`config.mk`:
```
export PLATFORM = asap7
export DESIGN_NAME = count_sequencer_flat
export DESIGN_NICKNAME = d
export VERILOG_FILES = /design/src/rtl/count_sequencer_if.sv /design/src/rtl/count_sequencer.sv /design/src/flat_wrapper.sv
export SDC_FILE = /design/constraint.sdc
export NUM_CORES = 1
export LEC_CHECK = 0
export ABC_AREA = 1
export BUFFER_PORTS_ARGS = -buffer_cell BUFx4_ASAP7_75t_R
export CAP_MARGIN = 15
export CORE_MARGIN = 0.75
export CORE_UTILIZATION = 62
export CORNER = BC
export DETAILED_ROUTE_END_ITERATION = 7
export PLACE_DENSITY = 0.85
export SLEW_MARGIN = 20
export SYNTH_ARGS = -nofsm -noshare
export SYNTH_HDL_FRONTEND = slang
export SYNTH_SLANG_ARGS = --single-unit
```
`constraint.sdc`:
```
# times in ps, capacitances in fF
create_clock -name clk -period 540 [get_ports clk]
set_clock_uncertainty 5 [all_clocks]
set_input_delay 27 -clock clk [delete_from_list [all_inputs] [get_ports clk]]
set_output_delay 27 -clock clk [all_outputs]
set_load 5 [all_outputs]
```
`src/rtl/count_sequencer_if.sv`:
```
// rtl/count_sequencer_if.sv - control and status bundle for count_sequencer
interface count_sequencer_if #(
    parameter int WIDTH = 2,
    parameter int DIV_W = 8
);
    logic             start;
    logic             stop;
    logic             mode;
    logic [DIV_W-1:0] div_sel;
    logic [WIDTH-1:0] limit;
    logic [WIDTH-1:0] count;
    logic             tick;
    logic             wrap;
    logic             done;
    logic             busy;

    modport master (
        output start, stop, mode, div_sel, limit,
        input  count, tick, wrap, done, busy
    );

    modport slave (
        input  start, stop, mode, div_sel, limit,
        output count, tick, wrap, done, busy
    );
endinterface

```
`src/rtl/count_sequencer.sv`:
```
// rtl/count_sequencer.sv - prescaled up-counter sequencer with one-shot/continuous modes
module count_sequencer #(
    parameter int WIDTH = 2,
    parameter int DIV_W = 8
) (
    input  logic               clk,
    input  logic               rst,
    count_sequencer_if.slave   bus
);
    typedef enum logic [1:0] {S_IDLE, S_RUN, S_DONE} state_t;

    state_t           state_q, state_d;
    logic [WIDTH-1:0] count_q, count_d;
    logic [DIV_W-1:0] presc_q, presc_d;
    logic [DIV_W-1:0] div_q, div_d;
    logic [WIDTH-1:0] limit_q, limit_d;
    logic             mode_q, mode_d;
    logic             tick_q, tick_d;
    logic             wrap_q, wrap_d;
    logic             done_q, done_d;
    logic             busy_q, busy_d;

    always_ff @(posedge clk or negedge rst) begin
        if (!rst) begin
            state_q <= S_IDLE;
            count_q <= '0;
            presc_q <= '0;
            div_q   <= '0;
            limit_q <= '0;
            mode_q  <= 1'b0;
            tick_q  <= 1'b0;
            wrap_q  <= 1'b0;
            done_q  <= 1'b0;
            busy_q  <= 1'b0;
        end else begin
            state_q <= state_d;
            count_q <= count_d;
            presc_q <= presc_d;
            div_q   <= div_d;
            limit_q <= limit_d;
            mode_q  <= mode_d;
            tick_q  <= tick_d;
            wrap_q  <= wrap_d;
            done_q  <= done_d;
            busy_q  <= busy_d;
        end
    end

    always_comb begin
        state_d = state_q;
        count_d = count_q;
        presc_d = presc_q;
        div_d   = div_q;
        limit_d = limit_q;
        mode_d  = mode_q;
        tick_d  = 1'b0;
        wrap_d  = 1'b0;
        done_d  = 1'b0;

        case (state_q)
            S_IDLE: begin
                if (bus.start && !bus.stop) begin
                    state_d = S_RUN;
                    count_d = '0;
                    presc_d = '0;
                    div_d   = bus.div_sel;
                    limit_d = bus.limit;
                    mode_d  = bus.mode;
                end
            end
            S_RUN: begin
                // stop takes priority over a count event on the same edge
                if (bus.stop) begin
                    state_d = S_IDLE;
                end else if (presc_q == div_q) begin
                    presc_d = '0;
                    tick_d  = 1'b1;
                    if (count_q != limit_q) begin
                        count_d = count_q + 1'b1;
                    end else if (mode_q) begin
                        count_d = '0;
                        wrap_d  = 1'b1;
                    end else begin
                        done_d  = 1'b1;
                        state_d = S_DONE;
                    end
                end else begin
                    presc_d = presc_q + 1'b1;
                end
            end
            S_DONE: begin
                state_d = S_IDLE;
            end
            default: begin
                state_d = S_IDLE;
            end
        endcase

        busy_d = (state_d == S_RUN);
    end

    assign bus.count = count_q;
    assign bus.tick  = tick_q;
    assign bus.wrap  = wrap_q;
    assign bus.done  = done_q;
    assign bus.busy  = busy_q;
endmodule

```
`src/flat_wrapper.sv`:
```
// flat-port wrapper written by rule: the top's interface ports become plain ports
module count_sequencer_flat 
#(
    parameter int WIDTH = 2,
    parameter int DIV_W = 8
)
  (clk, rst, bus_start, bus_stop, bus_mode, bus_div_sel, bus_limit, bus_count, bus_tick, bus_wrap, bus_done, bus_busy);
  count_sequencer_if #(.WIDTH(WIDTH), .DIV_W(DIV_W)) bus_i ();
  input  logic clk;
  input  logic rst;
  input wire logic [$bits(bus_i.start)-1:0] bus_start;
  input wire logic [$bits(bus_i.stop)-1:0] bus_stop;
  input wire logic [$bits(bus_i.mode)-1:0] bus_mode;
  input wire logic [$bits(bus_i.div_sel)-1:0] bus_div_sel;
  input wire logic [$bits(bus_i.limit)-1:0] bus_limit;
  output wire logic [$bits(bus_i.count)-1:0] bus_count;
  output wire logic [$bits(bus_i.tick)-1:0] bus_tick;
  output wire logic [$bits(bus_i.wrap)-1:0] bus_wrap;
  output wire logic [$bits(bus_i.done)-1:0] bus_done;
  output wire logic [$bits(bus_i.busy)-1:0] bus_busy;
  assign bus_i.start = bus_start;
  assign bus_i.stop = bus_stop;
  assign bus_i.mode = bus_mode;
  assign bus_i.div_sel = bus_div_sel;
  assign bus_i.limit = bus_limit;
  assign bus_count = bus_i.count;
  assign bus_tick = bus_i.tick;
  assign bus_wrap = bus_i.wrap;
  assign bus_done = bus_i.done;
  assign bus_busy = bus_i.busy;
  count_sequencer #(.WIDTH(WIDTH), .DIV_W(DIV_W)) u_core (.clk(clk), .rst(rst), .bus(bus_i));
endmodule
```
# Yosys cells after proc, flatten, opt, wreduce, memory -nomap -nowiden
# Index checks and enable logic that the tools add are counted.
# word_totals
reg_bits	27
in_bits	15
# op_classes
add_sub_neg	2
n_eq_ne	8
n_mux	29
reduce_logical	7
# ops
operator	count
8-bit 2-to-1 mux	3
2-bit 2-to-1 mux	10
8-bit case mux with 2 select lines	1
1-bit 2-to-1 mux	13
8-bit by 1-bit adder with 8-bit output, second input constant	1
8-bit == test	1
2-bit case mux with 2 select lines	2
5-bit AND reduction	1
2-bit by 1-bit == test with 1-bit output, second input constant	2
2-bit by 1-bit inequality test with 1-bit output, second input constant	2
3-bit by 1-bit inequality test with 1-bit output, second input constant	1
3-bit AND reduction	1
2-bit by 1-bit adder with 2-bit output, second input constant	1
2-bit zero test	1
2-bit inequality test	1
2-bit inequality test, second input constant	1
2-bit AND reduction	1
2-bit nonzero test	1
1-bit logical AND	1
1-bit zero test	1

# Logic depth before layout (Yosys ltp)
# Gate-level depths: netlist of the first run.
# logic_depth
word_depth	6
depth_mapped	8
ltp_nobuf	8

# Worst setup path after synthesis of the first run
# Ideal clock, no wire load.
# synth_timing
path_kind	register to register
start	register u_core.state_q[0]
end	register u_core.presc_q[3]
arrival_ps	162.8
required_time_ps	520.0
slack_ps	357.2
path_stages_with_launch	9
n_path_buf	0
period_less_slack_ps	182.8
path_cell_list	DFFASRHQNx1 > INVx3 > NOR2x2 > NAND2x2 > NAND2x2 > NAND2x2 > NOR2x1 > XOR2x1 > NOR2x2
# synth_via
elab_chain_len	3
# synth_rtl
element	line_no	source
start, declared	count_sequencer.sv:12	state_t state_q, state_d;
start signal, assigned	count_sequencer.sv:36	state_q <= state_d;
2-bit by 1-bit == test with 1-bit output or 2-bit zero test (tied branches)	count_sequencer.sv:60	case (state_q)
2-bit inequality test (no line) (tied with other cells)	n/a	
3-bit AND reduction (no line)	n/a	
end signal, assigned	count_sequencer.sv:38	presc_q <= presc_d;
end, declared	count_sequencer.sv:14	logic [DIV_W-1:0] presc_q, presc_d;
# Parallel ways exist; a longest one is shown, timed or not.
# A chain may end at the register's enable or synchronous reset.

# Worst setup path after layout of the first run
# layout_timing
start	register u_core.presc_q[0]
end	register u_core.presc_q[5]
# layout_via
elab_chain_len	4
# layout_rtl
element	line_no	source
8-bit by 1-bit adder with 8-bit output or 8-bit == test (tied branches)	count_sequencer.sv:88, count_sequencer.sv:75	
8-bit 2-to-1 mux (*)	count_sequencer.sv:75	end else if (presc_q == div_q) begin
8-bit 2-to-1 mux (*)	count_sequencer.sv:73	if (bus.stop) begin
8-bit case mux with 2 select lines (*)	count_sequencer.sv:60	
# Mark *: on every way between the ends. The rest lies on a longest branch, timed or not. The select of a mux whose other input is x is not followed.

==> impl_metrics.tcl, run 1 <==
set metrics [dict create \
    hold_path_class "in2async" \
    finalHoldViolations 0 \
    drt_iter0_drc 16 \
    pre_cts_ws_ps 349 \
    multi_input_area_um2 12.8 \
    cts_resized 0 \
    crit_top_cell "NOR2x1" \
    cp_cell_sequence "NOR2x1 > NAND2x1 > NOR2x1 > NAND2x1 > XNOR2x2 > NOR2x1" \
    final_layout_size_suffix_gt1_share_pct 33.8 \
    io_pins 21 \
    drv_slew 0 \
    synthFlopType "DFFASRHQNx1" \
    htreeDepth 1 \
    wirelength_um 336 \
    grt-ovfl-total 0 \
    insertedDiodeCount 0 \
    ant_nets 0 \
    min_period_over_period_pct 36.0 \
    syn_to_final_growth_pct 23.5 \
    relSlewSlack_pct 77.0 \
    grt_pass1_wl_um 592 \
    endpoint_kind "flop" \
    hold-worst-slack_ps 7.40 \
    synth_cell_types 24 \
    num-nets-final 229 \
    postSynthCellCount 155 \
    path_class "reg2reg" \
    p_per_area_mw_per_mm2 8930 \
    wl_m3_um 168 \
    setup_violations 0 \
    seqCellArea_um2 9.48 \
    path_clk_slew_ps 33 \
    irDropWorstVdd_v 0.00294 \
    cp_top_family "simple AND/OR/NAND/NOR gates" \
    cts_setup_buffers 0 \
    num_rows 22 \
    post-route-drc-count 0 \
    rsz0062_at_grt "false" \
    tns_ps 0 \
    tritoncts "built" \
    cp-start-kind "flop" \
    syn_area_um2 23.3 \
    finalPower_uw 257 \
    ys_seq_area_share_pct 40.6 \
    clock-sinks 25 \
    crit_buf_inv 0 \
    arrival_ps 214 \
    vias 1439 \
    start_util_pct 64.4 \
    cts-root-buf "BUFx2" \
    grt_pass1_vias 1371 \
    yosysWarnings 1 \
    p_leak_uw 0.0146 \
    worstPathRequired_ps 560 \
    cts_buffer_depth 2 \
    cpMaxStageDelayCell "DFFASRHQNx1" \
    setup_slack_ps 345 \
    cts_inserted_buffers 3 \
    ys_ff_latch 25 \
    hold_buffers 9 \
    fillers 182 \
    grt_max_degree 22 \
    post-route-min-period_ps 195 \
    track_usage_pct 7.84 \
    die_w_um 7.63 \
    cap_violations 0 \
    worstPathMaxFanout 5 \
    portBuffers 20 \
    die_h_um 7.63 \
    coreArea_um2 36.2 \
    die_area_um2 58.3 \
    wl_m4_um 29 \
    max_stage_delay_ps 61 \
    dp_hpwl_um 265 \
    status "finished clean" \
    tightest_slew_ps 73.7 \
    vias_per_cell 5.60 \
    async_reset_ff_share_pct 100 \
    wire_per_inst_um 1.31 \
    drt_pass1_iterations 2 \
    clock.fmax_mhz 5140 \
    clock_latency_ps 37 \
    wl_m2_um 129 \
    avgSynthCellArea_um2 0.151 \
    gp_congestion 0.510 \
]
[metrics by stage]
stage / instances / area, um2 / utilization, %
after detailed placement: 240 / 27.4 / 75.6
after floorplan: 179 / 24.4 / -
after global placement: 240 / 27.4 / 75.6
after CTS: 253 / 28.5 / 78.7
after global routing: 257 / 28.8 / 79.5
final: 257 / 28.8 / 79.5
[worst register-to-register path, stage delays in order, from the launching register on]
cell	delay [ps]
DFFASRHQNx1	61
NOR2x1	24
NAND2x1	21
NOR2x1	16
NAND2x1	21
XNOR2x2	29
NOR2x1	8
[state kept, by name, summed over array words and instances, names as in the netlist]
register / count
u_core.bus.count: 2
u_core.bus.done: 1
u_core.bus.tick: 1
u_core.bus.wrap: 1
u_core.div_q: 8
u_core.limit_q: 2
u_core.mode_q: 1
u_core.presc_q: 8
u_core.state_q: 1
[path summary, 6_finish.rpt]
check | slack [ps] | start | end | depth (start not counted)
max | 345 | u_core.presc_q[0] | u_core.presc_q[5] | 6
min | 7 | rst | u_core.div_q[6] | 3
max reg2reg | 345 | u_core.presc_q[0] | u_core.presc_q[5] | 6
min reg2reg | 51 | u_core.limit_q[1] | u_core.limit_q[1] | 2
max in group asynchronous | 483 | rst | u_core.presc_q[4] | 4
min in group clk | 10 | bus_div_sel[3] | u_core.div_q[3] | 3
[Yosys cell counts (2+ instances only)]
master	n	share of area [%]
NAND2x1	13	4.9
XNOR2x1	3	2.3
NOR2x1	32	12
OAI21x1	6	3.0
AND3x1	3	1.1
NAND2x2	4	2.5
AND2x2	2	0.75
INVx3	2	0.63
XOR2x2	11	7.6
AO21x1	13	4.9
INVx1	11	2.1
NAND3x1	4	2.8
BUFx2	2	0.63
DFFASRHQNx1	25	41
NOR2x2	4	2.5
AOI21x1	3	1.5
XNOR2x2	10	6.9
[cell families after synthesis]
group / synth area share, %
simple gates: 27.6
xor+xnor: 17.4
buf+inv: 4.31
compound gates: 9.81
flops: 40.6
other cells: 0.188
[metal layers]
metal	track usage, %	part of all wire (%)	up-vias
M1	-	-	565
M2	18.4	38	777
M3	16.0	50	87
M4	1.72	8.6	10
M5	2.12	2.7	0
M6	0	0	0
M7	0	0	-
[power by group]
| group | switching, uW | internal [uW] | leakage, uW |
|---|---|---|---|
| sequential | 19.9 | 69.0 | 0.00270 |
| clock | 21.4 | 20.2 | 0.000359 |
| combinational | 60.6 | 66.2 | 0.0116 |
[cell usage in the layout, fill, tap and decap left out, drive strengths merged]
| cell | synthesis | layout |
|---|---|---|
| NOR3 | 1 | 1 |
| NAND2 | 17 | 17 |
| OA21 | 1 | 1 |
| XOR2 | 12 | 12 |
| AOI21 | 3 | 3 |
| AND4 | 1 | 1 |
| OAI21 | 6 | 6 |
| AND3 | 3 | 3 |
| DFFASRHQN | 25 | 25 |
| INV | 14 | 14 |
| AO21 | 13 | 13 |
| BUF | 3 | 37 |
| NOR2 | 36 | 36 |
| NAND3 | 4 | 4 |
| XNOR2 | 13 | 13 |
| TIEHI | 1 | 25 |
| AND2 | 2 | 2 |
[cell type report]
| type | count | area share [%] |
|---|---|---|
| Sequential cell | 25 | 32.9 |
| Tie cell | 25 | 3.80 |
| Clock buffer | 4 | 1.57 |
| Tap cell | 44 | 4.45 |
| Timing Repair Buffer | 33 | 10.4 |
| Inverter | 14 | 2.48 |
| Multi-Input combinational cell | 112 | 44.4 |
(Power assumes the default switching activity.)
==> inputs of run 2 (changes only) <==
--- a/config.mk
+++ b/config.mk
@@ -9,10 +9,10 @@
 export BUFFER_PORTS_ARGS = -buffer_cell BUFx4_ASAP7_75t_R
 export CAP_MARGIN = 15
 export CORE_MARGIN = 0.75
-export CORE_UTILIZATION = 62
+export CORE_UTILIZATION = 58
 export CORNER = BC
 export DETAILED_ROUTE_END_ITERATION = 7
-export PLACE_DENSITY = 0.85
+export PLACE_DENSITY = 0.81
 export SLEW_MARGIN = 20
 export SYNTH_ARGS = -nofsm -noshare
 export SYNTH_HDL_FRONTEND = slang
==> constraint.sdc (replaced) <==
# times in ps, capacitances in fF
create_clock -name clk -period 188 [get_ports clk]
set_clock_uncertainty 5 [all_clocks]
set_input_delay 9.4 -clock clk [delete_from_list [all_inputs] [get_ports clk]]
set_output_delay 9.4 -clock clk [all_outputs]
set_load 5 [all_outputs]
==> run 2 against run 1 <==
Against the previous run:
- global-route usage up 1.2 points
- critical endpoint is now u_core.presc_q[7]
- non-clock buffer count up 30
- maximum frequency up 5.3%
- cell area increased by 8.5%
- setup slack lost 340 ps
- via count up 8.8%
- first-iteration DRC count rose by 6.3%
- largest cell class unchanged
- core utilization up 0.15 points
- combinational power rose to 3.4 times the previous value
- register-to-register slack worse by 340 ps
- total power grew to 3.0 times the previous value
==> impl_metrics.tcl, run 2 (synthesis gave the netlist of run 1 again) <==
set metrics [dict create \
    wl_m2_um 134 \
    tightest_slew_ps 84.6 \
    cp-start-kind "flop" \
    wire_per_inst_um 1.36 \
    insertedDiodeCount 0 \
    p_per_area_mw_per_mm2 24600 \
    switchingPower_uw 309 \
    cts_buffer_depth 2 \
    setup_violations 0 \
    clock-sinks 25 \
    post-route-util_pct 79.6 \
    grt_pass1_wl_um 684 \
    crit_top_cell "NOR2x1" \
    cpMaxStageDelayCell "DFFASRHQNx1" \
    cp_top_family "simple AND/OR/NAND/NOR gates" \
    syn_to_final_growth_pct 33.9 \
    worstPathRequired_ps 209 \
    post-route-min-period_ps 185 \
    num_rows 23 \
    drt_iter0_drc 17 \
    die_area_um2 61.5 \
    vias 1565 \
    wl_m4_um 23 \
    power_frac_clock_pct 11.5 \
    pre_cts_ws_ps 6.54 \
    vias_per_cell 5.42 \
    relSlewSlack_pct 73.6 \
    wl_m3_um 225 \
    start_util_pct 59.5 \
    clock_latency_ps 37 \
    max_stage_delay_ps 57 \
    track_usage_pct 9.04 \
    portBuffers 20 \
    top_regs "u_core.div_q: 8 flops, u_core.presc_q: 8 flops" \
    io_pins 21 \
    clock.fmax_mhz 5420 \
    path_clk_slew_ps 31 \
    final_layout_size_suffix_gt1_share_pct 42.4 \
    worstPathMaxFanout 4 \
    p_comb_share_pct 56.7 \
    die_h_um 7.84 \
    cts-root-buf "BUFx2" \
    cts_inserted_buffers 3 \
    p_int_uw 460 \
    post-route-drc-count 0 \
    wirelength_um 394 \
    cp_cell_sequence "NOR2x1 > NAND2x1 > NOR2x1 > NAND3x1 > XNOR2x2 > NOR2x1" \
    path_class "reg2reg" \
    rsz0062_at_grt "true" \
    grt_pass1_vias 1607 \
    mostFrequentLayoutCells "NOR2x1 (32), BUFx2 (27), DFFASRHQNx1 (25), TIEHIx1 (25)" \
    die_w_um 7.84 \
    drv_slew 0 \
    hold_path_class "in2reg" \
    dp_hpwl_um 297 \
    p_sw_share_pct 40.2 \
    crit_buf_inv 0 \
    worst-r2r-setup-slack_ps 3 \
    grt-ovfl-total 0 \
    fillers 191 \
    drt_pass1_iterations 2 \
    seqCellArea_um2 9.48 \
    irDropWorstVdd_v 0.00826 \
    gp_congestion 0.500 \
    cap_violations 0 \
    min_period_over_period_pct 98.2 \
    arrival_ps 206 \
    grt_max_degree 26 \
    multi_input_area_um2 12.9 \
    ant_nets 0 \
    status "finished clean" \
    p_leak_uw 0.0169 \
    num-nets-final 259 \
    coreArea_um2 39.2 \
    htreeDepth 1 \
    endpoint_kind "flop" \
    tritoncts "built" \
    setup_slack_ps 3.35 \
    seq_power_share_pct 31.8 \
    finalHoldViolations 0 \
    final_common_cell "NOR2x1" \
]
-- run 2: cell count changes in the layout (fill, tap and decap cells not counted), sizes merged --
cell / change
BUF: +30
-- run 2: path summary, 6_finish.rpt --
check / start / endpoint / cells past startpoint
hold reg to reg: u_core.limit_q[1] / u_core.limit_q[1] / 2
setup reg to reg: u_core.presc_q[1] / u_core.presc_q[7] / 6
min in group asynchronous: rst / u_core.div_q[0] / 3
setup / recovery: u_core.presc_q[1] / u_core.presc_q[7] / 6
max in group asynchronous: rst / u_core.limit_q[1] / 3
hold / removal: bus_stop / u_core.mode_q / 4
-- run 2: timing repair --
action | CTS | global route
gates resized for setup | 0 | 1
hold buffers | 23 | 0
setup buffers | 0 | 6
endpoints found under the setup margin | 0 | 4
hold endpoints to repair | 36 | 0
-- run 2: through the flow --
stage | area [um2] | setup TNS, ps | instances | total power [uW] | hold WS, ps
final | 31.2 | 0 | 289 | 769 | 1.51
after floorplan | 24.4 | 0 | 179 | 580 | -12.5
after detailed placement | 28.7 | 0 | 256 | 655 | 13.1
after global placement | 28.7 | 0 | 256 | 646 | 13.0
after global routing | 31.2 | -5.64 | 289 | 798 | 0.283
after CTS | 30.7 | 0 | 283 | 752 | 0.534
-- run 2: worst reg2reg max path: cells and delay by family (launching register included) --
kind	cells	stage delay (ps)
flip-flops	1	57
AND/OR/NAND/NOR	5	85
XOR/XNOR	1	28
-- run 2: cell type report --
cell class	instances	area share, %
multi-input combinational	112	41.2
sequential	25	30.3
timing repair buffer	63	17.5
tap	46	4.29
tie	25	3.50
inverter	14	2.29
clock buffer	4	0.933
-- run 2: layer usage --
metal / GRT usage [%] / share of wire, %
M7: 0 / 0
M6: 0 / 0
M5: 2.58 / 2.8
M4: 1.89 / 5.8
M3: 20.7 / 57
M2: 18.6 / 34
-- run 2: power by group through the flow --
| stage | sequential [uW] | combinational (uW) | clock (uW) |
|---|---|---|---|
| detailed placement | 250 | 404 | 0 |
| finish | 245 | 436 | 88.4 |
| global route | 248 | 454 | 96.2 |
| CTS | 246 | 416 | 90.7 |
| floorplan | 249 | 331 | 0 |
| global placement | 248 | 398 | 0 |
